This run uses the ASAP7 PDK with modified .lib files. The gates' delay, capacitance and power values were changed, so the results differ from those of the original ASAP7. The other PDK files (.lef, .gds, wire RC) are unchanged.

`src/rtl/binconv_multi.sv`:
```
// binconv_multi: streams binary images from an input SRAM, applies NUM_KERNELS
// 3x3 binary kernels per image and writes thresholded match maps to an output
// SRAM. Optional feature macro BINCONV_THRESH_EN: the match threshold is loaded
// from weight memory address 0 instead of being fixed at 5.
//
// state | meaning
// IDLE  | waiting for dut_run
// WLOAD | reading kernels (and threshold) from weight memory
// HDR   | reading an image header; terminator, skip or start image
// FILL  | loading image rows into the 3-row window
// OUT   | writing one output word for the current window
module binconv_multi #(
  parameter int MAX_DIM     = 16,
  parameter int NUM_KERNELS = 2
) (
  input  logic        clk,
  input  logic        reset_b,
  input  logic        dut_run,
  output logic        dut_busy,
  output logic [11:0] dut_sram_read_address,
  input  logic [15:0] sram_dut_read_data,
  output logic [11:0] dut_sram_write_address,
  output logic [15:0] dut_sram_write_data,
  output logic        dut_sram_write_enable,
  output logic [11:0] dut_wmem_read_address,
  input  logic [15:0] wmem_dut_read_data
);

  localparam int NPE = MAX_DIM - 2;
  localparam logic [2:0] LAST_K = 3'(NUM_KERNELS - 1);

`ifdef BINCONV_THRESH_EN
  localparam logic [11:0] WM_FIRST = 12'd0;
  logic [3:0] thresh;
`else
  localparam logic [11:0] WM_FIRST = 12'd1;
  logic [3:0] thresh;
  assign thresh = 4'd5;
`endif

  typedef enum logic [2:0] {IDLE, WLOAD, HDR, FILL, OUT} state_t;

  state_t      state;
  logic [1:0]  lat;        // read latency down-counter; data captured at 1
  logic [11:0] base;       // header address of the current image
  logic [11:0] wr_ptr;
  logic [4:0]  n_dim;
  logic [2:0]  kidx;
  logic [1:0]  fill_left;
  logic [3:0]  out_left;
  logic [15:0] row0, row1, row2;
  logic [8:0]  kern [8];

  logic [8:0]  cur_kern;
  logic [2:0]  wm_idx;
  logic [4:0]  hdr_n;
  logic [11:0] nxt_base;
  logic [NPE-1:0] pix;
  logic [15:0] out_word;
  logic        unused_wmem_bits;

  assign cur_kern         = kern[kidx];
  assign wm_idx           = 3'(dut_wmem_read_address - 12'd1);
  assign hdr_n            = sram_dut_read_data[4:0];
  assign nxt_base         = base + 12'(n_dim) + 12'd1;
  assign unused_wmem_bits = ^wmem_dut_read_data[15:9];

  function automatic logic [3:0] popcount9(input logic [8:0] v);
    logic [3:0] s;
    s = '0;
    for (int b = 0; b < 9; b++) s = s + {3'b000, v[b]};
    return s;
  endfunction

  // One PE per output column: XNOR window against kernel, popcount, threshold.
  for (genvar i = 0; i < NPE; i++) begin : g_pe
    logic [8:0] win;
    assign win    = {row2[i+2:i], row1[i+2:i], row0[i+2:i]};
    assign pix[i] = popcount9(~(win ^ cur_kern)) >= thresh;
  end

  // Keep only the N-2 valid pixels of the current output word.
  always_comb begin
    out_word = '0;
    for (int i = 0; i < NPE; i++) begin
      if (i < int'(n_dim) - 2) out_word[i] = pix[i];
    end
  end

  // Job sequencer with registered memory interfaces.
  always_ff @(posedge clk or negedge reset_b) begin
    if (!reset_b) begin
      state                  <= IDLE;
      dut_busy               <= 1'b0;
      dut_sram_read_address  <= '0;
      dut_sram_write_address <= '0;
      dut_sram_write_data    <= '0;
      dut_sram_write_enable  <= 1'b0;
      dut_wmem_read_address  <= '0;
      lat                    <= '0;
      base                   <= '0;
      wr_ptr                 <= '0;
      n_dim                  <= '0;
      kidx                   <= '0;
      fill_left              <= '0;
      out_left               <= '0;
      row0                   <= '0;
      row1                   <= '0;
      row2                   <= '0;
      for (int j = 0; j < 8; j++) kern[j] <= '0;
`ifdef BINCONV_THRESH_EN
      thresh                 <= '0;
`endif
    end else begin
      dut_sram_write_enable <= 1'b0;
      case (state)
        IDLE: begin
          if (dut_run) begin
            dut_busy              <= 1'b1;
            base                  <= '0;
            wr_ptr                <= '0;
            dut_wmem_read_address <= WM_FIRST;
            lat                   <= 2'd2;
            state                 <= WLOAD;
          end
        end

        WLOAD: begin
          if (lat > 2'd1) begin
            lat <= lat - 2'd1;
          end else begin
`ifdef BINCONV_THRESH_EN
            if (dut_wmem_read_address == 12'd0) thresh <= wmem_dut_read_data[3:0];
            else kern[wm_idx] <= wmem_dut_read_data[8:0];
`else
            kern[wm_idx] <= wmem_dut_read_data[8:0];
`endif
            lat <= 2'd2;
            if (dut_wmem_read_address == 12'(NUM_KERNELS)) begin
              dut_sram_read_address <= base;
              state                 <= HDR;
            end else begin
              dut_wmem_read_address <= dut_wmem_read_address + 12'd1;
            end
          end
        end

        HDR: begin
          if (lat > 2'd1) begin
            lat <= lat - 2'd1;
          end else if (sram_dut_read_data[7:0] == 8'hFF) begin
            dut_busy <= 1'b0;
            lat      <= '0;
            state    <= IDLE;
          end else if (hdr_n < 5'd3 || hdr_n > 5'(MAX_DIM)) begin
            // Unsupported size: hop over the header and its rows.
            base                  <= base + 12'(hdr_n) + 12'd1;
            dut_sram_read_address <= base + 12'(hdr_n) + 12'd1;
            lat                   <= 2'd2;
          end else begin
            n_dim                 <= hdr_n;
            kidx                  <= '0;
            out_left              <= 4'(hdr_n - 5'd2);
            fill_left             <= 2'd3;
            dut_sram_read_address <= base + 12'd1;
            lat                   <= 2'd2;
            state                 <= FILL;
          end
        end

        FILL: begin
          if (lat > 2'd1) begin
            lat <= lat - 2'd1;
          end else begin
            row0 <= row1;
            row1 <= row2;
            row2 <= sram_dut_read_data;
            if (fill_left == 2'd1) begin
              lat   <= '0;
              state <= OUT;
            end else begin
              fill_left             <= fill_left - 2'd1;
              dut_sram_read_address <= dut_sram_read_address + 12'd1;
              lat                   <= 2'd2;
            end
          end
        end

        OUT: begin
          dut_sram_write_enable  <= 1'b1;
          dut_sram_write_address <= wr_ptr;
          dut_sram_write_data    <= out_word;
          wr_ptr                 <= wr_ptr + 12'd1;
          lat                    <= 2'd2;
          if (out_left == 4'd1) begin
            if (kidx == LAST_K) begin
              base                  <= nxt_base;
              dut_sram_read_address <= nxt_base;
              state                 <= HDR;
            end else begin
              // Each kernel re-reads the image from its first row.
              kidx                  <= kidx + 3'd1;
              out_left              <= 4'(n_dim - 5'd2);
              fill_left             <= 2'd3;
              dut_sram_read_address <= base + 12'd1;
              state                 <= FILL;
            end
          end else begin
            out_left              <= out_left - 4'd1;
            fill_left             <= 2'd1;
            dut_sram_read_address <= dut_sram_read_address + 12'd1;
            state                 <= FILL;
          end
        end

        default: state <= IDLE;
      endcase
    end
  end

endmodule

```
`config.mk`:
```
export PLATFORM = asap7
export DESIGN_NAME = binconv_multi
export DESIGN_NICKNAME = d
export VERILOG_FILES = /design/src/rtl/binconv_multi.sv
export SDC_FILE = /design/constraint.sdc
export NUM_CORES = 1
export LEC_CHECK = 0
export ABC_AREA = 1
export BUFFER_PORTS_ARGS = -buffer_cell BUFx2_ASAP7_75t_R
export CORE_UTILIZATION = 50
export CORNER = TC
export DETAILED_ROUTE_END_ITERATION = 10
export PLACE_DENSITY = 0.69
export SLEW_MARGIN = 20
export SYNTH_ARGS = -nofsm -noshare
export SYNTH_HDL_FRONTEND = slang
export SYNTH_SLANG_ARGS = --single-unit
export TC_NLDM_LIB_FILES = /design/modified/asap7sc7p5t_AO_RVT_TT_nldm_211120.lib /design/modified/asap7sc7p5t_INVBUF_RVT_TT_nldm_220122.lib /design/modified/asap7sc7p5t_OA_RVT_TT_nldm_211120.lib /design/modified/asap7sc7p5t_SIMPLE_RVT_TT_nldm_211120.lib /design/modified/asap7sc7p5t_SEQ_RVT_TT_nldm_220123.lib
```
`constraint.sdc`:
```
# times in ps, capacitances in fF
create_clock -name clk -period 570 [get_ports clk]
set_clock_uncertainty 10 [all_clocks]
set_input_delay 85.5 -clock clk [delete_from_list [all_inputs] [get_ports clk]]
set_output_delay 85.5 -clock clk [all_outputs]
set_load 1 [all_outputs]
```
`asap7_excerpts/config.mk`:
```
# Some lines of asap7/config.mk
# A value set with ?= is a default, which the design's own settings replace.
export DONT_USE_CELLS          = *x1p*_ASAP7* *xp*_ASAP7*
export DONT_USE_CELLS          += SDF* ICG*
export IO_PLACER_H             ?= M4
export IO_PLACER_V             ?= M5
export PLACE_DENSITY ?= 0.60
export MIN_ROUTING_LAYER       ?= M2
export MIN_CLK_ROUTING_LAYER   ?= M4
export MAX_ROUTING_LAYER       ?= M7
```
`asap7_excerpts/tech.lef`:
```
# Some lines of asap7/lef/asap7_tech_1x_201209.lef
LAYER M2
  TYPE ROUTING ;
  DIRECTION HORIZONTAL ;
  WIDTH 0.018 ;
  PITCH 0.045 0.036 ;
END M2
LAYER M3
  TYPE ROUTING ;
  DIRECTION VERTICAL ;
  PITCH 0.036 ;
  WIDTH 0.018 ;
END M3
LAYER M4
  TYPE ROUTING ;
  DIRECTION HORIZONTAL ;
  PITCH 0.048 ;
  WIDTH 0.024 ;
END M4
LAYER M5
  TYPE ROUTING ;
  DIRECTION VERTICAL ;
  PITCH 0.048 ;
  WIDTH 0.024 ;
END M5
LAYER M6
  TYPE ROUTING ;
  DIRECTION HORIZONTAL ;
  PITCH 0.064 ;
  WIDTH 0.032 ;
END M6
LAYER M7
  TYPE ROUTING ;
  DIRECTION VERTICAL ;
  PITCH 0.064 ;
  WIDTH 0.032 ;
  TYPE ROUTING ;
  DIRECTION VERTICAL ;
END M7
# Some lines of asap7/lef/asap7sc7p5t_28_R_1x_220121a.lef
SITE asap7sc7p5t
  CLASS CORE ;
  SIZE 0.054 BY 0.270 ;
END asap7sc7p5t
```
`asap7_excerpts/setRC.tcl`:
```
# Some lines of asap7/setRC.tcl
# kohm/um and fF/um, for estimates until the routed wires are extracted.
set_layer_rc -layer M2 -resistance 4.62311E-02 -capacitance 1.84542E-01
set_layer_rc -layer M3 -resistance 3.63251E-02 -capacitance 1.53955E-01
set_layer_rc -layer M4 -resistance 2.03083E-02 -capacitance 1.89434E-01
set_layer_rc -layer M5 -resistance 1.93005E-02 -capacitance 1.71593E-01
set_layer_rc -layer M6 -resistance 1.18619E-02 -capacitance 1.76146E-01
set_layer_rc -layer M7 -resistance 1.25311E-02 -capacitance 1.47030E-01
set_wire_rc -signal -resistance 3.23151E-02 -capacitance 1.73323E-01
set_wire_rc -clock -resistance 5.13971E-02 -capacitance 1.44549E-01
```
`asap7_excerpts/modified/cells.lib`:
```
/* Modified .lib (not the original ASAP7 values) */
/* An excerpt, not the whole library; the values are the modified ones that the flow read. Cells:
   for some kinds of gate, the type with the most instances after synthesis of run 1. Some cells of
   the worst setup path after synthesis of run 1 are included. Delay tables are given for some arcs
   of that path, cut to the rows and columns near its slews and loads. Of an arc's conditions, only
   those that set its delay on the path are kept. Further tables are examples, with their first few
   index points only. All files have the units and conditions of the first. Everything else is left
   out. */
/* /design/modified/asap7sc7p5t_AO_RVT_TT_nldm_211120.lib (modified) */
library (asap7sc7p5t_AO_RVT_TT_nldm_211120) {
  delay_model : table_lookup;
  capacitive_load_unit (1,ff);
  leakage_power_unit : "1pW";
  time_unit : "1ps";
  voltage_unit : "1V";
  nom_voltage : 0.7;
  lu_table_template (delay_template_7x7_x1) {
    variable_1 : input_net_transition;
    variable_2 : total_output_net_capacitance;
  }
  power_lut_template (power_template_7x7_x1) {
    variable_1 : input_transition_time;
    variable_2 : total_output_net_capacitance;
  }
  cell (AO21x1_ASAP7_75t_R) {
    area : 0.08748;
    leakage_power () {
      value : 50.9599;
    }
    pin (Y) {
      direction : output;
      function : "(A1 * A2) + (B)";
      max_capacitance : 46.08;
      internal_power () {
        related_pin : "B";
        when : "(!A1 * !A2)";
        rise_power (power_template_7x7_x1) {
          index_1 ("5, 10, 20");
          index_2 ("0.72, 1.44");
          values ( \
            "0.0859112, 0.0893571", \
            "0.0823752, 0.0856264", \
            "0.0789106, 0.0816507" \
          );
        }
      }
    }
    pin (A1) {
      direction : input;
      capacitance : 0.505983;
    }
    pin (A2) {
      direction : input;
      capacitance : 0.518718;
    }
    pin (B) {
      direction : input;
      capacitance : 0.519371;
    }
  }
  cell (AOI211x1_ASAP7_75t_R) {
    area : 0.17496;
    pin (Y) {
      direction : output;
      function : "(!A1 * !B * !C) + (!A2 * !B * !C)";
      max_capacitance : 46.08;
      timing () {
        related_pin : "A1";
        timing_sense : negative_unate;
        timing_type : combinational;
        cell_fall (delay_template_7x7_x1) {
          index_1 ("5, 10");
          index_2 ("0.72, 1.44");
          values ( \
            "8.60016, 11.1587", \
            "9.29238, 11.8661" \
          );
        }
      }
    }
    pin (A1) {
      direction : input;
      capacitance : 0.74743;
    }
    pin (A2) {
      direction : input;
      capacitance : 0.823603;
    }
    pin (B) {
      direction : input;
      capacitance : 0.801412;
    }
    pin (C) {
      direction : input;
      capacitance : 0.877413;
    }
  }
}
/* /design/modified/asap7sc7p5t_INVBUF_RVT_TT_nldm_220122.lib (modified) */
library (asap7sc7p5t_INVBUF_RVT_TT_nldm_211120) {
  lu_table_template (delay_template_7x7_x1) {
    variable_1 : input_net_transition;
    variable_2 : total_output_net_capacitance;
  }
  cell (BUFx2_ASAP7_75t_R) {
    area : 0.0729;
    leakage_power () {
      value : 87.3126;
    }
    pin (Y) {
      direction : output;
      function : "A";
      max_capacitance : 92.16;
    }
    pin (A) {
      direction : input;
      capacitance : 0.560993;
    }
  }
  cell (BUFx6f_ASAP7_75t_R) {
    area : 0.1458;
    pin (Y) {
      direction : output;
      function : "A";
      max_capacitance : 184.32;
      timing () {
        related_pin : "A";
        timing_sense : positive_unate;
        timing_type : combinational;
        cell_fall (delay_template_7x7_x1) {
          index_1 ("10, 20, 40");
          index_2 ("2.88, 5.76, 11.52, 23.04");
          values ( \
            "16.6247, 18.74, 22.2814, 28.5996", \
            "19.9848, 22.0702, 25.6119, 31.9151", \
            "25.6373, 27.8262, 31.4909, 37.8458" \
          );
        }
      }
    }
    pin (A) {
      direction : input;
      capacitance : 1.26301;
    }
  }
  cell (INVx1_ASAP7_75t_R) {
    area : 0.04374;
    leakage_power () {
      value : 27.1142;
    }
    pin (Y) {
      direction : output;
      function : "!A";
      max_capacitance : 46.08;
    }
    pin (A) {
      direction : input;
      capacitance : 0.663323;
    }
  }
  cell (INVx8_ASAP7_75t_R) {
    area : 0.1458;
    pin (Y) {
      direction : output;
      function : "!A";
      max_capacitance : 368.64;
      timing () {
        related_pin : "A";
        timing_sense : negative_unate;
        timing_type : combinational;
        cell_rise (delay_template_7x7_x1) {
          index_1 ("10, 20, 40");
          index_2 ("5.76, 11.52");
          values ( \
            "9.17376, 12.3317", \
            "12.0702, 16.1534", \
            "16.1784, 21.6658" \
          );
        }
      }
    }
    pin (A) {
      direction : input;
      capacitance : 4.93331;
    }
  }
}
/* /design/modified/asap7sc7p5t_OA_RVT_TT_nldm_211120.lib (modified) */
library (asap7sc7p5t_OA_RVT_TT_nldm_211120) {
  lu_table_template (delay_template_7x7_x1) {
    variable_1 : input_net_transition;
    variable_2 : total_output_net_capacitance;
  }
  cell (OA211x2_ASAP7_75t_R) {
    area : 0.11664;
    pin (Y) {
      direction : output;
      function : "(A1 * B * C) + (A2 * B * C)";
      max_capacitance : 92.16;
      timing () {
        related_pin : "C";
        timing_sense : positive_unate;
        timing_type : combinational;
        when : "(A1 * A2 * B)";
        cell_fall (delay_template_7x7_x1) {
          index_1 ("5, 10");
          index_2 ("1.44, 2.88");
          values ( \
            "41.0764, 45.5774", \
            "42.8992, 47.4263" \
          );
        }
      }
    }
    pin (A1) {
      direction : input;
      capacitance : 0.517378;
    }
    pin (A2) {
      direction : input;
      capacitance : 0.547922;
    }
    pin (B) {
      direction : input;
      capacitance : 0.417441;
    }
    pin (C) {
      direction : input;
      capacitance : 0.428721;
    }
  }
  cell (OA21x2_ASAP7_75t_R) {
    area : 0.10206;
    leakage_power () {
      value : 94.2457;
    }
    pin (Y) {
      direction : output;
      function : "(A1 * B) + (A2 * B)";
      max_capacitance : 92.16;
    }
    pin (A1) {
      direction : input;
      capacitance : 0.587965;
    }
    pin (A2) {
      direction : input;
      capacitance : 0.619984;
    }
    pin (B) {
      direction : input;
      capacitance : 0.607013;
    }
  }
}
/* /design/modified/asap7sc7p5t_SIMPLE_RVT_TT_nldm_211120.lib (modified) */
library (asap7sc7p5t_SIMPLE_RVT_TT_nldm_211120) {
  lu_table_template (delay_template_7x7_x1) {
    variable_1 : input_net_transition;
    variable_2 : total_output_net_capacitance;
  }
  power_lut_template (power_template_7x7_x1) {
    variable_1 : input_transition_time;
    variable_2 : total_output_net_capacitance;
  }
  cell (AND3x1_ASAP7_75t_R) {
    area : 0.08748;
    leakage_power () {
      value : 38.2888;
    }
    pin (Y) {
      direction : output;
      function : "(A * B * C)";
      max_capacitance : 46.08;
      timing () {
        related_pin : "A";
        timing_sense : positive_unate;
        timing_type : combinational;
        cell_rise (delay_template_7x7_x1) {
          index_1 ("5, 10, 20");
          index_2 ("0.72, 1.44");
          values ( \
            "20.808, 24.4013", \
            "22.039, 25.6773", \
            "24.7618, 28.2955" \
          );
        }
      }
    }
    pin (A) {
      direction : input;
      capacitance : 0.583857;
    }
    pin (B) {
      direction : input;
      capacitance : 0.547485;
    }
    pin (C) {
      direction : input;
      capacitance : 0.546767;
    }
  }
  cell (FAx1_ASAP7_75t_R) {
    area : 0.20412;
    leakage_power () {
      value : 148.532;
    }
    pin (CON) {
      direction : output;
      function : "(!A * !B) + (!A * !CI) + (!B * !CI)";
      max_capacitance : 46.08;
      timing () {
        related_pin : "A";
        timing_sense : negative_unate;
        timing_type : combinational;
        when : "(!B * CI)";
        cell_fall (delay_template_7x7_x1) {
          index_1 ("10, 20");
          index_2 ("0.72, 1.44, 2.88, 5.76");
          values ( \
            "13.2683, 16.7264, 23.5797, 37.2009", \
            "15.3441, 18.7994, 25.6887, 39.3154" \
          );
        }
      }
    }
    pin (SN) {
      direction : output;
      function : "(A * B * !CI) + (A * !B * CI) + (!A * B * CI) + (!A * !B * !CI)";
      max_capacitance : 46.08;
    }
    pin (A) {
      direction : input;
      capacitance : 1.38849;
    }
    pin (B) {
      direction : input;
      capacitance : 1.5175;
    }
    pin (CI) {
      direction : input;
      capacitance : 1.13579;
    }
  }
  cell (NAND2x1_ASAP7_75t_R) {
    area : 0.08748;
    leakage_power () {
      value : 40.1436;
    }
    pin (Y) {
      direction : output;
      function : "(!A) + (!B)";
      max_capacitance : 46.08;
    }
    pin (A) {
      direction : input;
      capacitance : 0.980281;
    }
    pin (B) {
      direction : input;
      capacitance : 0.980428;
    }
  }
  cell (NAND2x2_ASAP7_75t_R) {
    area : 0.1458;
    pin (Y) {
      direction : output;
      function : "(!A) + (!B)";
      max_capacitance : 92.16;
      timing () {
        related_pin : "B";
        timing_sense : negative_unate;
        timing_type : combinational;
        cell_fall (delay_template_7x7_x1) {
          index_1 ("5, 10, 20");
          index_2 ("2.88, 5.76");
          values ( \
            "8.55369, 12.6081", \
            "10.1551, 14.2416", \
            "12.8764, 17.3448" \
          );
        }
      }
    }
    pin (A) {
      direction : input;
      capacitance : 1.90283;
    }
    pin (B) {
      direction : input;
      capacitance : 2.01912;
    }
  }
  cell (NOR2x1_ASAP7_75t_R) {
    area : 0.08748;
    leakage_power () {
      value : 34.4664;
    }
    pin (Y) {
      direction : output;
      function : "(!A * !B)";
      max_capacitance : 46.08;
      timing () {
        related_pin : "B";
        timing_sense : negative_unate;
        timing_type : combinational;
        cell_rise (delay_template_7x7_x1) {
          index_1 ("10, 20");
          index_2 ("0.72, 1.44, 2.88");
          values ( \
            "5.82807, 7.63764, 11.0234", \
            "7.36674, 9.49512, 12.9738" \
          );
        }
      }
      internal_power () {
        related_pin : "B";
        rise_power (power_template_7x7_x1) {
          index_1 ("5, 10, 20");
          index_2 ("0.72, 1.44, 2.88");
          values ( \
            "0.155095, 0.158135, 0.160319", \
            "0.150178, 0.154855, 0.156152", \
            "0.146802, 0.149294, 0.152063" \
          );
        }
      }
    }
    pin (A) {
      direction : input;
      capacitance : 0.771047;
    }
    pin (B) {
      direction : input;
      capacitance : 0.783229;
    }
  }
  cell (OR3x1_ASAP7_75t_R) {
    area : 0.08748;
    leakage_power () {
      value : 41.4903;
    }
    pin (Y) {
      direction : output;
      function : "(A) + (B) + (C)";
      max_capacitance : 46.08;
      timing () {
        related_pin : "A";
        timing_sense : positive_unate;
        timing_type : combinational;
        cell_rise (delay_template_7x7_x1) {
          index_1 ("5, 10");
          index_2 ("0.72, 1.44");
          values ( \
            "9.0472, 11.1282", \
            "10.1867, 12.2637" \
          );
        }
      }
    }
    pin (A) {
      direction : input;
      capacitance : 0.603339;
    }
    pin (B) {
      direction : input;
      capacitance : 0.564123;
    }
    pin (C) {
      direction : input;
      capacitance : 0.564415;
    }
  }
  cell (TIEHIx1_ASAP7_75t_R) {
    area : 0.04374;
    leakage_power () {
      value : 0.727771;
    }
    pin (H) {
      direction : output;
      function : "1";
    }
  }
  cell (XOR2x1_ASAP7_75t_R) {
    area : 0.17496;
    pin (Y) {
      direction : output;
      function : "(A * !B) + (!A * B)";
      max_capacitance : 46.08;
      timing () {
        related_pin : "A";
        timing_sense : positive_unate;
        timing_type : combinational;
        when : "!B";
        cell_fall (delay_template_7x7_x1) {
          index_1 ("5, 10, 20");
          index_2 ("0.72, 1.44, 2.88");
          values ( \
            "16.8619, 18.3419, 20.8087", \
            "17.8023, 19.2821, 21.76", \
            "19.6917, 21.1817, 23.6494" \
          );
        }
      }
    }
    pin (A) {
      direction : input;
      capacitance : 1.44305;
    }
    pin (B) {
      direction : input;
      capacitance : 1.44645;
    }
  }
  cell (XOR2x2_ASAP7_75t_R) {
    area : 0.16038;
    leakage_power () {
      value : 105.29;
    }
    pin (Y) {
      direction : output;
      function : "(A * !B) + (!A * B)";
      max_capacitance : 92.16;
    }
    pin (A) {
      direction : input;
      capacitance : 0.874795;
    }
    pin (B) {
      direction : input;
      capacitance : 0.923429;
    }
  }
}
/* /design/modified/asap7sc7p5t_SEQ_RVT_TT_nldm_220123.lib (modified) */
library (asap7sc7p5t_SEQ_RVT_TT_nldm_220123) {
  lu_table_template (delay_template_7x7) {
    variable_1 : input_net_transition;
    variable_2 : total_output_net_capacitance;
  }
  power_lut_template (passive_power_template_7x1) {
    variable_1 : input_transition_time;
  }
  cell (DFFASRHQNx1_ASAP7_75t_R) {
    area : 0.37908;
    leakage_power () {
      value : 170.247;
    }
    pin (QN) {
      direction : output;
      function : "IQN";
      max_capacitance : 46.08;
      timing () {
        related_pin : "CLK";
        timing_sense : non_unate;
        timing_type : rising_edge;
        cell_fall (delay_template_7x7) {
          index_1 ("5, 10, 20");
          index_2 ("1.44, 2.88, 5.76");
          values ( \
            "38.9491, 45.0348, 54.0324", \
            "40.1048, 46.1934, 55.1909", \
            "42.3553, 48.4452, 57.4443" \
          );
        }
      }
    }
    pin (CLK) {
      direction : input;
      capacitance : 0.467528;
      internal_power () {
        when : "(!D * !RESETN * !SETN * !QN)";
        rise_power (passive_power_template_7x1) {
          index_1 ("5, 10, 20");
          values ( \
            "0.307066, 0.303724, 0.298112" \
          );
        }
      }
    }
    pin (D) {
      direction : input;
      capacitance : 0.567296;
    }
    pin (RESETN) {
      direction : input;
      capacitance : 0.747188;
    }
    pin (SETN) {
      direction : input;
      capacitance : 1.09024;
    }
    ff (IQN,IQNN) {
      clear : "!SETN";
      clocked_on : "CLK";
      next_state : "!D";
      preset : "!RESETN";
    }
  }
}
```
(results with the modified .lib)
Use of the excerpt's cells after synthesis of run 1
Cells by type: NOR2x1 (number 365, area of all instances 31.930 um2); INVx1 (number 289, area of all instances 12.641 um2); AO21x1 (number 239, area of all instances 20.908 um2); DFFASRHQNx1 (number 215, area of all instances 81.502 um2); XOR2x2 (number 99, area of all instances 15.878 um2); FAx1 (number 55, area of all instances 11.227 um2); XOR2x1 (number 50, area of all instances 8.748 um2); BUFx2 (number 44, area of all instances 3.208 um2); OA21x2 (number 37, area of all instances 3.776 um2); NAND2x1 (number 36, area of all instances 3.149 um2); AND3x1 (number 26, area of all instances 2.274 um2); AOI211x1 (number 18, area of all instances 3.149 um2); OR3x1 (number 12, area of all instances 1.050 um2); OA211x2 (number 11, area of all instances 1.283 um2); BUFx6f (number 7, area of all instances 1.021 um2); INVx8 (number 2, area of all instances 0.292 um2); NAND2x2 (number 2, area of all instances 0.292 um2); TIEHIx1 (number 1, area of all instances 0.044 um2); types not in the excerpt (28) (number 257, area of all instances 33.826 um2); all cells (number 1765, area of all instances 236.196 um2).

Slew, load and delay along the worst setup path after synthesis of run 1
OpenSTA, ideal clock, no wires.

Path type: register to register. Clock arrival at the launching flip-flop: 0.0 ps.

Arcs: DFFASRHQNx1 (arc CLK->QN, edges rise->fall, input slew 0.0 ps, fanout 1, load 2.46 fF, arc delay 42.1 ps); BUFx12f (arc A->Y, edges fall->fall, input slew 23.5 ps, fanout 7, load 10.57 fF, arc delay 23.2 ps); INVx8 (arc A->Y, edges fall->rise, input slew 11.2 ps, fanout 4, load 5.59 fF, arc delay 9.4 ps); NAND2x2 (arc B->Y, edges rise->fall, input slew 10.3 ps, fanout 4, load 3.61 fF, arc delay 11.3 ps); BUFx6f (arc A->Y, edges fall->fall, input slew 15.7 ps, fanout 10, load 6.72 fF, arc delay 21.2 ps); NOR2x1 (arc B->Y, edges fall->rise, input slew 11.7 ps, fanout 1, load 0.66 fF, arc delay 5.9 ps); INVx1 (arc A->Y, edges rise->fall, input slew 7.1 ps, fanout 1, load 0.42 fF, arc delay 6.1 ps); OA211x2 (arc C->Y, edges fall->fall, input slew 5.7 ps, fanout 1, load 0.66 fF, arc delay 38.9 ps); INVx1 (arc A->Y, edges fall->rise, input slew 14.3 ps, fanout 1, load 0.88 fF, arc delay 11.3 ps); AOI21x1 (arc A2->Y, edges rise->fall, input slew 12.9 ps, fanout 5, load 4.76 fF, arc delay 12.8 ps); BUFx6f (arc A->Y, edges fall->fall, input slew 21.7 ps, fanout 10, load 14.28 fF, arc delay 27.6 ps); XOR2x1 (arc A->Y, edges fall->fall, input slew 19.7 ps, fanout 1, load 1.39 fF, arc delay 21.0 ps); (+2 left out); INVx1 (arc A->Y, edges fall->rise, input slew 20.6 ps, fanout 1, load 1.39 fF, arc delay 16.1 ps); FAx1 (arc A->CON, edges rise->fall, input slew 18.6 ps, fanout 3, load 2.38 fF, arc delay 23.0 ps); FAx1 (arc CON->SN, edges fall->rise, input slew 35.0 ps, fanout 1, load 0.66 fF, arc delay 16.4 ps); INVx1 (arc A->Y, edges rise->fall, input slew 28.7 ps, fanout 1, load 1.39 fF, arc delay 15.9 ps); FAx1 (arc A->CON, edges fall->rise, input slew 17.3 ps, fanout 3, load 2.05 fF, arc delay 27.6 ps); FAx1 (arc CON->SN, edges rise->fall, input slew 45.5 ps, fanout 2, load 1.43 fF, arc delay 19.8 ps); INVx1 (arc A->Y, edges fall->rise, input slew 31.5 ps, fanout 1, load 0.74 fF, arc delay 14.9 ps); NOR2x1 (arc A->Y, edges rise->fall, input slew 16.5 ps, fanout 1, load 0.66 fF, arc delay 7.4 ps); INVx1 (arc A->Y, edges fall->rise, input slew 7.2 ps, fanout 1, load 0.74 fF, arc delay 8.2 ps); AOI211x1 (arc A1->Y, edges rise->fall, input slew 9.9 ps, fanout 1, load 0.66 fF, arc delay 9.1 ps); INVx1 (arc A->Y, edges fall->rise, input slew 12.6 ps, fanout 1, load 0.51 fF, arc delay 9.0 ps); AO21x1 (arc A1->Y, edges rise->rise, input slew 9.4 ps, fanout 1, load 0.57 fF, arc delay 10.3 ps).

Data arrival time: 451.8 ps. Required time: 547.7 ps. Setup slack: 95.9 ps.

(results with the modified .lib)
==> results.yml, run 1 <==
outcome:
  status: "finished, final reports clean"
cells_and_area:
  antennaDiodeCount: 0
  post_route_cells_drive_above_1_share_pct: 15.86
  num-fill-cells: 2556
  area_growth_syn_to_layout_pct: 8.728
  final_nets: 2112
  final_util_pct: 54.77
cts:
  ctsResizeCount: 0
  clk_root_buffer_cell: "BUFx8_ASAP7_75t_R"
  cts_made_buffers: 14
  cts-root-to-sink-buffers: 3
  h_tree_lvl_count: 1
  ctsHoldBuffers: 0
  worst_setup_hold_path_clk_slew_ps: 16
  cts_num_sinks: 215
  clock_latency_ps: 79
  postCtsSetupRepairBufs: 0
  cts_tree: "built"
sta:
  tightestPinTransition_ps: 187.0
  grt_setup_unrepaired: "false"
  report.final.setup_viol: 0
  fmax_mhz: 1865
  final_period_utilization_pct: 94.06
  finalWorstPathRequiredPeriod_ps: 536.1
  timing_max_transition_violations_final: 0
  maxSlewHeadroom_pct: 41.57
  tns_ps: 0
  hold_viol: 0
floorplan:
  initial_core_util_pct: 50.37
  die_width_um: 23.73
  core_area_um2: 468.9
  row_count: 80
  chipHeight_um: 23.73
  floorplan.die_area_um2: 563.3
  ios: 89
drt:
  antenna_violating_nets_post_route: 0
  detailed_route_drc_error_count: 0
  num_vias: 15560
  wirelength_mm: 4.638
  drt-vias-per-instance: 7.105
  dr.first_iter.drc_count: 331
  routed_wire_length_per_instance_um: 2.118
  detail_route.first_pass.iterations: 4
synth:
  yosys_warning_total: 1
  cell_count_after_synthesis: 1765
  synth-seq-area-share_pct: 34.51
  synth_top_flop_cell: "DFFASRHQNx1_ASAP7_75t_R"
  synth.ff_latch_count: 215
  avgSynthCellArea_um2: 0.1338
  synth.largest_area_cell: "DFFASRHQNx1_ASAP7_75t_R"
  synth-async-reset-ratio_pct: 100.0
  mappedNetlistArea_um2: 236.2
  synth_cell_type_count: 46
  synth_largest_type_area_fraction_pct: 34.51
  synthTopCellsByArea: "DFFASRHQNx1_ASAP7_75t_R, NOR2x1_ASAP7_75t_R, AO21x1_ASAP7_75t_R"
worst_setup_path:
  cp_top_family: "adder cells"
  critPathMaxFanout: 17
  regToRegSetupSlack_ps: 34
  levels_on_crit_path: 16
  worstSetupPathType: "reg2reg"
  rr_worst_depth: 16
  worstSetupEndpointType: "flip-flop"
  setup.worst_path.start_class: "flip-flop"
  critical_path_at_ps: 589
  worstPathCellList: "BUFx6f > AO21x1 > AO21x1 > OA211x2 > INVx1 > AOI21x1 > BUFx3 > XOR2x1 > FAx1 > FAx1 > FAx1 > INVx1 > FAx1 > AND3x1 > AOI21x1 > AO21x1"
  critPathBufInv: 4
  worst-endpoint-required_ps: 623
  cp_common_cell: "FAx1_ASAP7_75t_R"
  crit_path_top_delay_cell: "DFFASRHQNx1_ASAP7_75t_R"
  crit_path_max_incr_delay_ps: 76
  worstReg2RegEnd: "dut_sram_write_data[4]$_DFFE_PN0P_"
  timing.rr.start: "kidx[0]$_DFFE_PN0P_"
grt:
  groute.layer.m2.usage_pct: 25.74
  grt_start_max_net_pins: 112
  grt_first_pass_wirelength_mm: 7.385
  grt-busiest-layer: "M2"
  grt_util_m3_pct: 20.36
  grt_util_m4_pct: 1.420
  first_global_vias: 14100
  global_route.usage.total_pct: 9.965
  grt_total_ovfl: 0
placed_design:
  gpl.final_weighted_congestion: 0.5949
  placement.io_buffers: 79
  detailed_place_hpwl_mm: 3.400
job:
  max_cap_violations: 0
min_path:
  worst_hold_path_type: "in2async"
## sequential cells by signal, summed over array words and instances (netlist names)
| signal | count |
|---|---|
| dut_wmem_read_address | 12 |
| dut_sram_read_address | 12 |
| state | 3 |
| row2 | 16 |
| dut_busy | 1 |
| base | 12 |
| fill_left | 2 |
| kern | 72 |
| dut_sram_write_enable | 1 |
| row0 | 16 |
| dut_sram_write_data | 14 |
| kidx | 3 |
| row1 | 16 |
| lat | 2 |
| wr_ptr | 12 |
| out_left | 4 |
| dut_sram_write_address | 12 |
| n_dim | 5 |
## worst max path at each step
stage	slack, ps	startpoint	endpoint
finish	34	kidx[0]$_DFFE_PN0P_	dut_sram_write_data[4]$_DFFE_PN0P_
global route	10	kidx[1]$_DFFE_PN0P_	dut_sram_write_data[4]$_DFFE_PN0P_
CTS	35	kidx[0]$_DFFE_PN0P_	dut_sram_write_data[4]$_DFFE_PN0P_
detailed placement	42	kidx[0]$_DFFE_PN0P_	dut_sram_write_data[4]$_DFFE_PN0P_
global placement	47	kidx[0]$_DFFE_PN0P_	dut_sram_write_data[4]$_DFFE_PN0P_
floorplan	96	kidx[1]$_DFFE_PN0P_	dut_sram_write_data[13]$_DFFE_PN0P_
## logic make-up after synthesis
kind of cell,Yosys count,synth area share [%]
DFF,215,34.51
xor gates and xnor gates,158,11.04
adders and majority gates,57,4.864
AOI/OAI and AO/OA,430,19.24
buffers and inverters,370,8.580
other,2,0.03704
and+or+nand+nor,533,21.73
## metal layers
metal | vias up | routed length, µm | part of all wire (%)
M1 | 5700 | - | -
M2 | 8913 | 1827 | 39
M3 | 887 | 2283 | 49
M4 | 60 | 465 | 10
M5 | 0 | 61 | 1.3
M6 | 0 | 0 | 0
M7 | - | 0 | 0
## stage by stage
stage,hold WS (ps),cell area (µm²),cells,setup WS [ps]
finish,7.995,256.8,2190,33.86
global route,8.276,256.8,2190,10.23
CTS,8.764,256.8,2190,35.29
detailed placement,26.58,251.0,2166,41.80
global placement,26.68,251.0,2166,46.70
floorplan,25.20,245.6,1980,95.88
## placed cells by master (no fill, tap or decap), types with 36 or more instances in the layout
cell type                instances
XOR2x2_ASAP7_75t_R              99
NOR2x1_ASAP7_75t_R             365
AO21x1_ASAP7_75t_R             239
DFFASRHQNx1_ASAP7_75t_R        215
NOR3x1_ASAP7_75t_R              52
BUFx2_ASAP7_75t_R               78
AOI21x1_ASAP7_75t_R             67
XOR2x1_ASAP7_75t_R              50
INVx1_ASAP7_75t_R              289
TIEHIx1_ASAP7_75t_R            215
OA21x2_ASAP7_75t_R              37
FAx1_ASAP7_75t_R                55
NAND2x1_ASAP7_75t_R             36
## synth_stat cells (9+ instances only)
| master | n |
|---|---|
| AO21x1_ASAP7_75t_R | 239 |
| NOR3x1_ASAP7_75t_R | 52 |
| INVx1_ASAP7_75t_R | 289 |
| NOR2x1_ASAP7_75t_R | 365 |
| OA21x2_ASAP7_75t_R | 37 |
| INVx2_ASAP7_75t_R | 9 |
| OR4x1_ASAP7_75t_R | 11 |
| AND2x2_ASAP7_75t_R | 14 |
| NAND2x1_ASAP7_75t_R | 36 |
| AOI22x1_ASAP7_75t_R | 23 |
| AO32x1_ASAP7_75t_R | 13 |
| AOI21x1_ASAP7_75t_R | 67 |
| BUFx2_ASAP7_75t_R | 44 |
| XOR2x1_ASAP7_75t_R | 50 |
| AOI211x1_ASAP7_75t_R | 18 |
| OR3x1_ASAP7_75t_R | 12 |
| XOR2x2_ASAP7_75t_R | 99 |
| AND3x1_ASAP7_75t_R | 26 |
| FAx1_ASAP7_75t_R | 55 |
| XNOR2x2_ASAP7_75t_R | 9 |
| OA211x2_ASAP7_75t_R | 11 |
| DFFASRHQNx1_ASAP7_75t_R | 215 |
## layout make-up
| type | instances | area [µm²] | area share (%) |
|---|---|---|---|
| clock buffer | 17 | 4.870 | 1.896 |
| inverter | 302 | 13.63 | 5.308 |
| multi-input combinational | 1178 | 134.3 | 52.31 |
| sequential | 215 | 81.50 | 31.74 |
| clock inverter | 7 | 0.9040 | 0.3520 |
| timing repair buffer | 94 | 7.407 | 2.884 |
| tap | 160 | 4.666 | 1.817 |
| tie | 217 | 9.492 | 3.696 |
Power of run 1 is not shown: default switching activity piles up to over one toggle a cycle in this logic, so the estimate is an artifact.
==> run 2: changes to the inputs <==
--- a/config.mk
+++ b/config.mk
@@ -5,7 +5,6 @@
 export SDC_FILE = /design/constraint.sdc
 export NUM_CORES = 1
 export LEC_CHECK = 0
-export ABC_AREA = 1
 export BUFFER_PORTS_ARGS = -buffer_cell BUFx2_ASAP7_75t_R
 export CORE_UTILIZATION = 50
 export CORNER = TC
(results with the modified .lib)
==> results.yml, run 2 <==
worst_setup_path:
  worst-endpoint-required_ps: 633
  worstSetupEndpointType: "flip-flop"
  crit_path_top_delay_cell: "DFFASRHQNx1_ASAP7_75t_R"
  critPathMaxFanout: 12
  setup.worst_path.start_class: "flip-flop"
  critical_path_at_ps: 613
  worstPathCellList: "AND2x2 > AO21x1 > OR2x2 > OA211x2 > AO21x1 > BUFx3 > XNOR2x2 > FAx1 > FAx1 > FAx1 > INVx1 > FAx1 > AND4x1 > OA21x2 > OAI22x1"
  crit_path_max_incr_delay_ps: 70
  worstSetupPathType: "reg2reg"
  cp_top_family: "adder cells"
  critPathBufInv: 2
  cp_common_cell: "FAx1_ASAP7_75t_R"
synth:
  cell_count_after_synthesis: 1533
  mappedNetlistArea_um2: 218.9
  yosys_warning_total: 1
  synthTopCellsByArea: "DFFASRHQNx1_ASAP7_75t_R, XNOR2x2_ASAP7_75t_R, AO21x1_ASAP7_75t_R"
  synth_cell_type_count: 50
  synth_top_flop_cell: "DFFASRHQNx1_ASAP7_75t_R"
  synth.ff_latch_count: 215
  avgSynthCellArea_um2: 0.1428
  synth_largest_type_area_fraction_pct: 37.24
  yosysMostFrequentCell: "DFFASRHQNx1_ASAP7_75t_R"
  synth-seq-area-share_pct: 37.24
  synth-async-reset-ratio_pct: 100.0
  synth.largest_area_cell: "DFFASRHQNx1_ASAP7_75t_R"
  yosys-top-cells-count: "DFFASRHQNx1_ASAP7_75t_R, AO21x1_ASAP7_75t_R, XNOR2x2_ASAP7_75t_R, INVx1_ASAP7_75t_R, NAND2x1_ASAP7_75t_R"
cells_and_area:
  largest_register_ffs: 72
  mostFrequentLayoutCells: "DFFASRHQNx1_ASAP7_75t_R, TIEHIx1_ASAP7_75t_R, AO21x1_ASAP7_75t_R, XNOR2x2_ASAP7_75t_R, INVx1_ASAP7_75t_R"
  finish.instance_area_um2: 239.3
  final_nets: 1873
  post_route_cells_drive_above_1_share_pct: 31.11
  final_util_pct: 55.23
  largest_register: "kern"
  antennaDiodeCount: 0
  area_growth_syn_to_layout_pct: 9.352
pwr:
  cellLeakagePower_uw: 0.08367
  pwr_density_cell_nw_per_um2: 10960
  design_power_total_uw: 2624
  ir_drop_v: 0.004736
drt:
  wirelength_mm: 4.497
  detailed_route_drc_error_count: 0
  drt-vias-per-instance: 7.550
  routed_wire_length_per_instance_um: 2.301
  detail_route.first_pass.iterations: 5
  num_vias: 14750
  antenna_violating_nets_post_route: 0
  dr.first_iter.drc_count: 492
floorplan:
  chipHeight_um: 22.92
  initial_core_util_pct: 50.51
  die_width_um: 22.92
  floorplan.die_area_um2: 525.4
  core_area_um2: 433.3
  row_count: 77
  ios: 89
grt:
  grt_total_ovfl: 0
  grt_start_max_net_pins: 94
  grt_first_pass_wirelength_mm: 7.102
  global_route.usage.total_pct: 10.20
  first_global_vias: 13530
placed_design:
  detailed_place_hpwl_mm: 3.073
  post_dp_cell_area_um2: 232.0
  placement.io_buffers: 79
  gpl.final_weighted_congestion: 0.5856
sta:
  maxSlewHeadroom_pct: 18.19
  report.final.setup_viol: 0
  final_period_utilization_pct: 96.52
  fmax_mhz: 1818
  grt_setup_unrepaired: "false"
  tightestPinTransition_ps: 261.8
  timing_max_transition_violations_final: 0
  hold_viol: 0
  tns_ps: 0
  finalWorstPathRequiredPeriod_ps: 550.2
job:
  max_cap_violations: 0
cts:
  cts-root-to-sink-buffers: 3
  worst_setup_hold_path_clk_slew_ps: 14
  cts_made_buffers: 27
  cts_tree: "built"
  cts_num_sinks: 215
  clk_root_buffer_cell: "BUFx4_ASAP7_75t_R"
  clock_latency_ps: 95
  h_tree_lvl_count: 1
outcome:
  status: "finished, final reports clean"
min_path:
  worst_hold_path_type: "in2reg"
## run 2: changes by cell type in the layout (fill, tap and decap cells not counted), moves of 28 or more
| cell | delta |
|---|---|
| XOR2x1_ASAP7_75t_R | -50 |
| XOR2x2_ASAP7_75t_R | -72 |
| OR3x1_ASAP7_75t_R | +42 |
| NOR2x1_ASAP7_75t_R | -280 |
| NAND2x1_ASAP7_75t_R | +59 |
| OR2x2_ASAP7_75t_R | +28 |
| AND2x2_ASAP7_75t_R | +69 |
| OA21x2_ASAP7_75t_R | +47 |
| BUFx8_ASAP7_75t_R | +28 |
| XNOR2x2_ASAP7_75t_R | +123 |
| INVx1_ASAP7_75t_R | -161 |
| NOR3x1_ASAP7_75t_R | -50 |
| AO21x1_ASAP7_75t_R | -76 |
## run 2: stage by stage
stage          setup slack [ps]  hold slack (ps)  instances
2_1_floorplan             32.23            27.09       1748
3_3_place_gp              41.65            28.05       1899
3_5_place_dp              32.32            28.77       1899
4_1_cts                   25.58            1.734       1953
5_1_grt                   7.731          0.07357       1954
6_report                  19.85            7.588       1954
## run 2: layout make-up
class                           count  area [µm²]
Fill cell                        2264       194.0
Multi-Input combinational cell   1085       122.9
Sequential cell                   215       81.50
Tie cell                          217       9.492
Timing Repair Buffer              104       8.209
Clock buffer                       42       6.415
Inverter                          133       6.036
Tap cell                          154       4.491
Clock inverter                      4      0.2624
## run 2: worst paths after layout
path	startpoint	to	slack, ps	cells after the start
min	wmem_dut_read_data[5]	kern[32]$_DFFE_PN0P_	8	2
min in group asynchronous	reset_b	row2[13]$_DFFE_PN0P_	8	1
max reg2reg	kidx[0]$_DFFE_PN0P_	dut_sram_write_data[9]$_DFFE_PN0P_	20	15
min reg2reg	row0[0]$_DFFE_PN0P_	row0[0]$_DFFE_PN0P_	29	1
max	kidx[0]$_DFFE_PN0P_	dut_sram_write_data[9]$_DFFE_PN0P_	20	15
max in group asynchronous	reset_b	row0[2]$_DFFE_PN0P_	366	2
## run 2: kinds of logic after synthesis
| group | share of synthesized area [%] |
|---|---|
| DFF | 37.24 |
| AOI/OAI and AO/OA | 19.90 |
| xor gates and xnor gates | 12.13 |
| adders and majority gates | 5.369 |
| other | 0.03997 |
| and+or+nand+nor | 18.77 |
| buffers and inverters | 6.555 |
## run 2: metal layers
layer	share of wire (%)	wire, µm	up-vias	global-route usage (%)
M7	0	0	-	0
M6	0	0	0	0
M5	1.7	75	0	1.464
M4	10	461	84	2.318
M3	50	2243	858	20.84
M2	38	1716	8488	25.22
M1	-	-	5323	-
## run 2: where the power goes
part | internal (µW) | switching, µW | total [µW]
Sequential | 478 | 107 | 585
Combinational | 867 | 797 | 1660
Clock | 211 | 163 | 374
## run 2: worst register-to-register path, stage delays in order, from the launching register on
cell	delay, ps
DFFASRHQNx1_ASAP7_75t_R	70
AND2x2_ASAP7_75t_R	36
AO21x1_ASAP7_75t_R	13
OR2x2_ASAP7_75t_R	14
OA211x2_ASAP7_75t_R	37
AO21x1_ASAP7_75t_R	39
BUFx3_ASAP7_75t_R	36
XNOR2x2_ASAP7_75t_R	23
FAx1_ASAP7_75t_R	46
FAx1_ASAP7_75t_R	57
FAx1_ASAP7_75t_R	29
INVx1_ASAP7_75t_R	20
FAx1_ASAP7_75t_R	37
AND4x1_ASAP7_75t_R	20
OA21x2_ASAP7_75t_R	27
OAI22x1_ASAP7_75t_R	16
## run 2: what timing repair did
item | in CTS | in global routing
setup buffers | 0 | 0
hold buffers | 8 | 1
endpoints found under the hold margin | 8 | 3
gates resized for setup | 0 | 0
No activity file was read; power rests on OpenSTA's default activity.
==> run 3: changes to the inputs <==
--- a/config.mk
+++ b/config.mk
@@ -9,7 +9,7 @@
 export CORE_UTILIZATION = 50
 export CORNER = TC
 export DETAILED_ROUTE_END_ITERATION = 10
-export PLACE_DENSITY = 0.69
+export PLACE_DENSITY_LB_ADDON = 0.05
 export SLEW_MARGIN = 20
 export SYNTH_ARGS = -nofsm -noshare
 export SYNTH_HDL_FRONTEND = slang
(results with the modified .lib)
==> results.yml, run 3 (synthesis results as in run 2) <==
outcome:
  status: "complete, but fails checks"
  violations: "hold timing, slew limit"
sta:
  tightestPinTransition_ps: 339.6
  fin_worst_hold_slack_ps: -8.876
  fmax_mhz: 1869
  timing.final.ws_setup_ps: 35.02
  hold_viol: 3
  timing_max_transition_violations_final: 31
  tns_ps: 0
  maxSlewHeadroom_pct: -6.113
  grt_setup_unrepaired: "false"
  final_period_utilization_pct: 93.86
  finalWorstPathRequiredPeriod_ps: 535.0
  report.final.setup_viol: 0
floorplan:
  initial_core_util_pct: 50.51
  ios: 89
  chipHeight_um: 22.92
  core_area_um2: 433.3
  die_width_um: 22.92
  floorplan.die_area_um2: 525.4
  row_count: 77
worst_setup_path:
  timing.rr.start: "kidx[1]$_DFFE_PN0P_"
  critPathMaxFanout: 22
  worstSetupEndpointType: "flip-flop"
  worstSetupPathType: "reg2reg"
  worst-endpoint-required_ps: 649
  setup.worst_path.start_class: "flip-flop"
  critical_path_at_ps: 614
  regToRegSetupSlack_ps: 35
  worstReg2RegEnd: "dut_sram_write_data[11]$_DFFE_PN0P_"
  rr_worst_depth: 15
cts:
  clock_latency_ps: 99
  cts_tree: "built"
  cts_num_sinks: 215
  cts_made_buffers: 27
  ctsResizeCount: 0
  h_tree_lvl_count: 1
  clk_root_buffer_cell: "BUFx4_ASAP7_75t_R"
  cts-root-to-sink-buffers: 3
  worst_setup_hold_path_clk_slew_ps: 15
cells_and_area:
  antennaDiodeCount: 0
  post_route_cells_drive_above_1_share_pct: 31.64
  largest_register: "kern"
  area_growth_syn_to_layout_pct: 9.905
  finish.cell_count_without_fillers: 1968
  mostFrequentLayoutCells: "DFFASRHQNx1_ASAP7_75t_R, TIEHIx1_ASAP7_75t_R, AO21x1_ASAP7_75t_R, XNOR2x2_ASAP7_75t_R, INVx1_ASAP7_75t_R"
  largest_register_ffs: 72
  final_nets: 1883
  final_util_pct: 55.51
min_path:
  worst_hold_path_type: "in2async"
drt:
  wl_m2_mm: 1.853
  antenna_violating_nets_post_route: 0
  wirelength_mm: 4.521
  drt-vias-per-instance: 7.468
  routed_wire_length_per_instance_um: 2.297
  detail_route.first_pass.iterations: 5
  dr.first_iter.drc_count: 364
  num_vias: 14700
  m3_length_mm: 2.200
  dr_wl_m4_um: 375
  detailed_route_drc_error_count: 0
grt:
  first_global_vias: 13330
  global_route.usage.total_pct: 10.30
  grt_total_ovfl: 0
  grt_first_pass_wirelength_mm: 7.144
  grt_start_max_net_pins: 93
pwr:
  cellLeakagePower_uw: 0.08456
  ir_drop_v: 0.004903
  pwr_density_cell_nw_per_um2: 10970
placed_design:
  place.detailed.instances: 1898
  placement.io_buffers: 79
  detailed_place_hpwl_mm: 3.117
  gpl.final_weighted_congestion: 0.5862
  post-place-ws_ps: 27.19
job:
  max_cap_violations: 0
==> run 3: cell count changes in the layout (fill, tap and decap cells not counted) <==
cell	previous run	this run
BUFx10_ASAP7_75t_R	1	0
BUFx2_ASAP7_75t_R	94	105
BUFx3_ASAP7_75t_R	11	10
BUFx6f_ASAP7_75t_R	4	7
BUFx8_ASAP7_75t_R	32	33
INVx2_ASAP7_75t_R	5	7
INVx3_ASAP7_75t_R	3	1
INVx6_ASAP7_75t_R	0	1
==> run 3: per-layer routing <==
metal	global-route usage [%]	part of all wire, %	up-vias
M1	-	-	5343
M2	26.42	41	8532
M3	20.38	49	742
M4	2.172	8.3	81
M5	1.480	2.0	0
M6	0	0	0
M7	0	0	-
==> run 3: critical path, cell delays in order, from the launching register on <==
cell and delay, ps:
DFFASRHQNx1_ASAP7_75t_R 60, BUFx6f_ASAP7_75t_R 35, AND2x2_ASAP7_75t_R 24, AO21x1_ASAP7_75t_R 13
OA211x2_ASAP7_75t_R 33, AO21x1_ASAP7_75t_R 39, XNOR2x2_ASAP7_75t_R 31, FAx1_ASAP7_75t_R 40
INVx1_ASAP7_75t_R 17, FAx1_ASAP7_75t_R 49, INVx1_ASAP7_75t_R 28, OA211x2_ASAP7_75t_R 50
AO21x1_ASAP7_75t_R 16, OA21x2_ASAP7_75t_R 26, OA21x2_ASAP7_75t_R 25, AO221x2_ASAP7_75t_R 21
==> run 3: final cells by class <==
| cell class | instances | area (µm²) |
|---|---|---|
| tap | 154 | 4.491 |
| clock inverter | 5 | 0.3499 |
| inverter | 133 | 6.036 |
| tie | 217 | 9.492 |
| sequential | 215 | 81.50 |
| timing repair buffer | 114 | 9.010 |
| clock buffer | 45 | 6.736 |
| multi-input combinational | 1085 | 122.9 |
| fill | 2376 | 192.8 |
==> run 3: worst max path at each step <==
stage,startpoint,endpoint,slack (ps),cells past startpoint
6_report,kidx[1]$_DFFE_PN0P_,dut_sram_write_data[11]$_DFFE_PN0P_,35,15
5_1_grt,kidx[1]$_DFFE_PN0P_,dut_sram_write_data[7]$_DFFE_PN0P_,13,14
3_5_place_dp,kidx[0]$_DFFE_PN0P_,dut_sram_write_data[11]$_DFFE_PN0P_,27,14
4_1_cts,kidx[0]$_DFFE_PN0P_,dut_sram_write_data[11]$_DFFE_PN0P_,22,14
2_1_floorplan,kidx[0]$_DFFE_PN0P_,dut_sram_write_data[11]$_DFFE_PN0P_,32,19
3_3_place_gp,kidx[0]$_DFFE_PN0P_,dut_sram_write_data[11]$_DFFE_PN0P_,30,14
==> run 3: what timing repair did <==
action,CTS,global route
setup buffers,0,2
hold buffers,16,2
setup endpoints to repair,0,2
hold endpoints to repair,54,7
==> run 3: stage by stage <==
step / hold WS (ps) / cell area, µm² / power [µW]
global route: 0.2165 / 240.6 / 2752
finish: -8.876 / 240.6 / 2638
floorplan: 27.09 / 228.3 / 2102
detailed placement: 28.50 / 231.9 / 2257
global placement: 27.91 / 231.9 / 2233
CTS: 0.2755 / 240.2 / 2648
==> run 3: power by group <==
part           internal [µW]  switching [µW]  total, µW
Clock                    221             168        389
Combinational            870             797       1670
Sequential               478             105        583
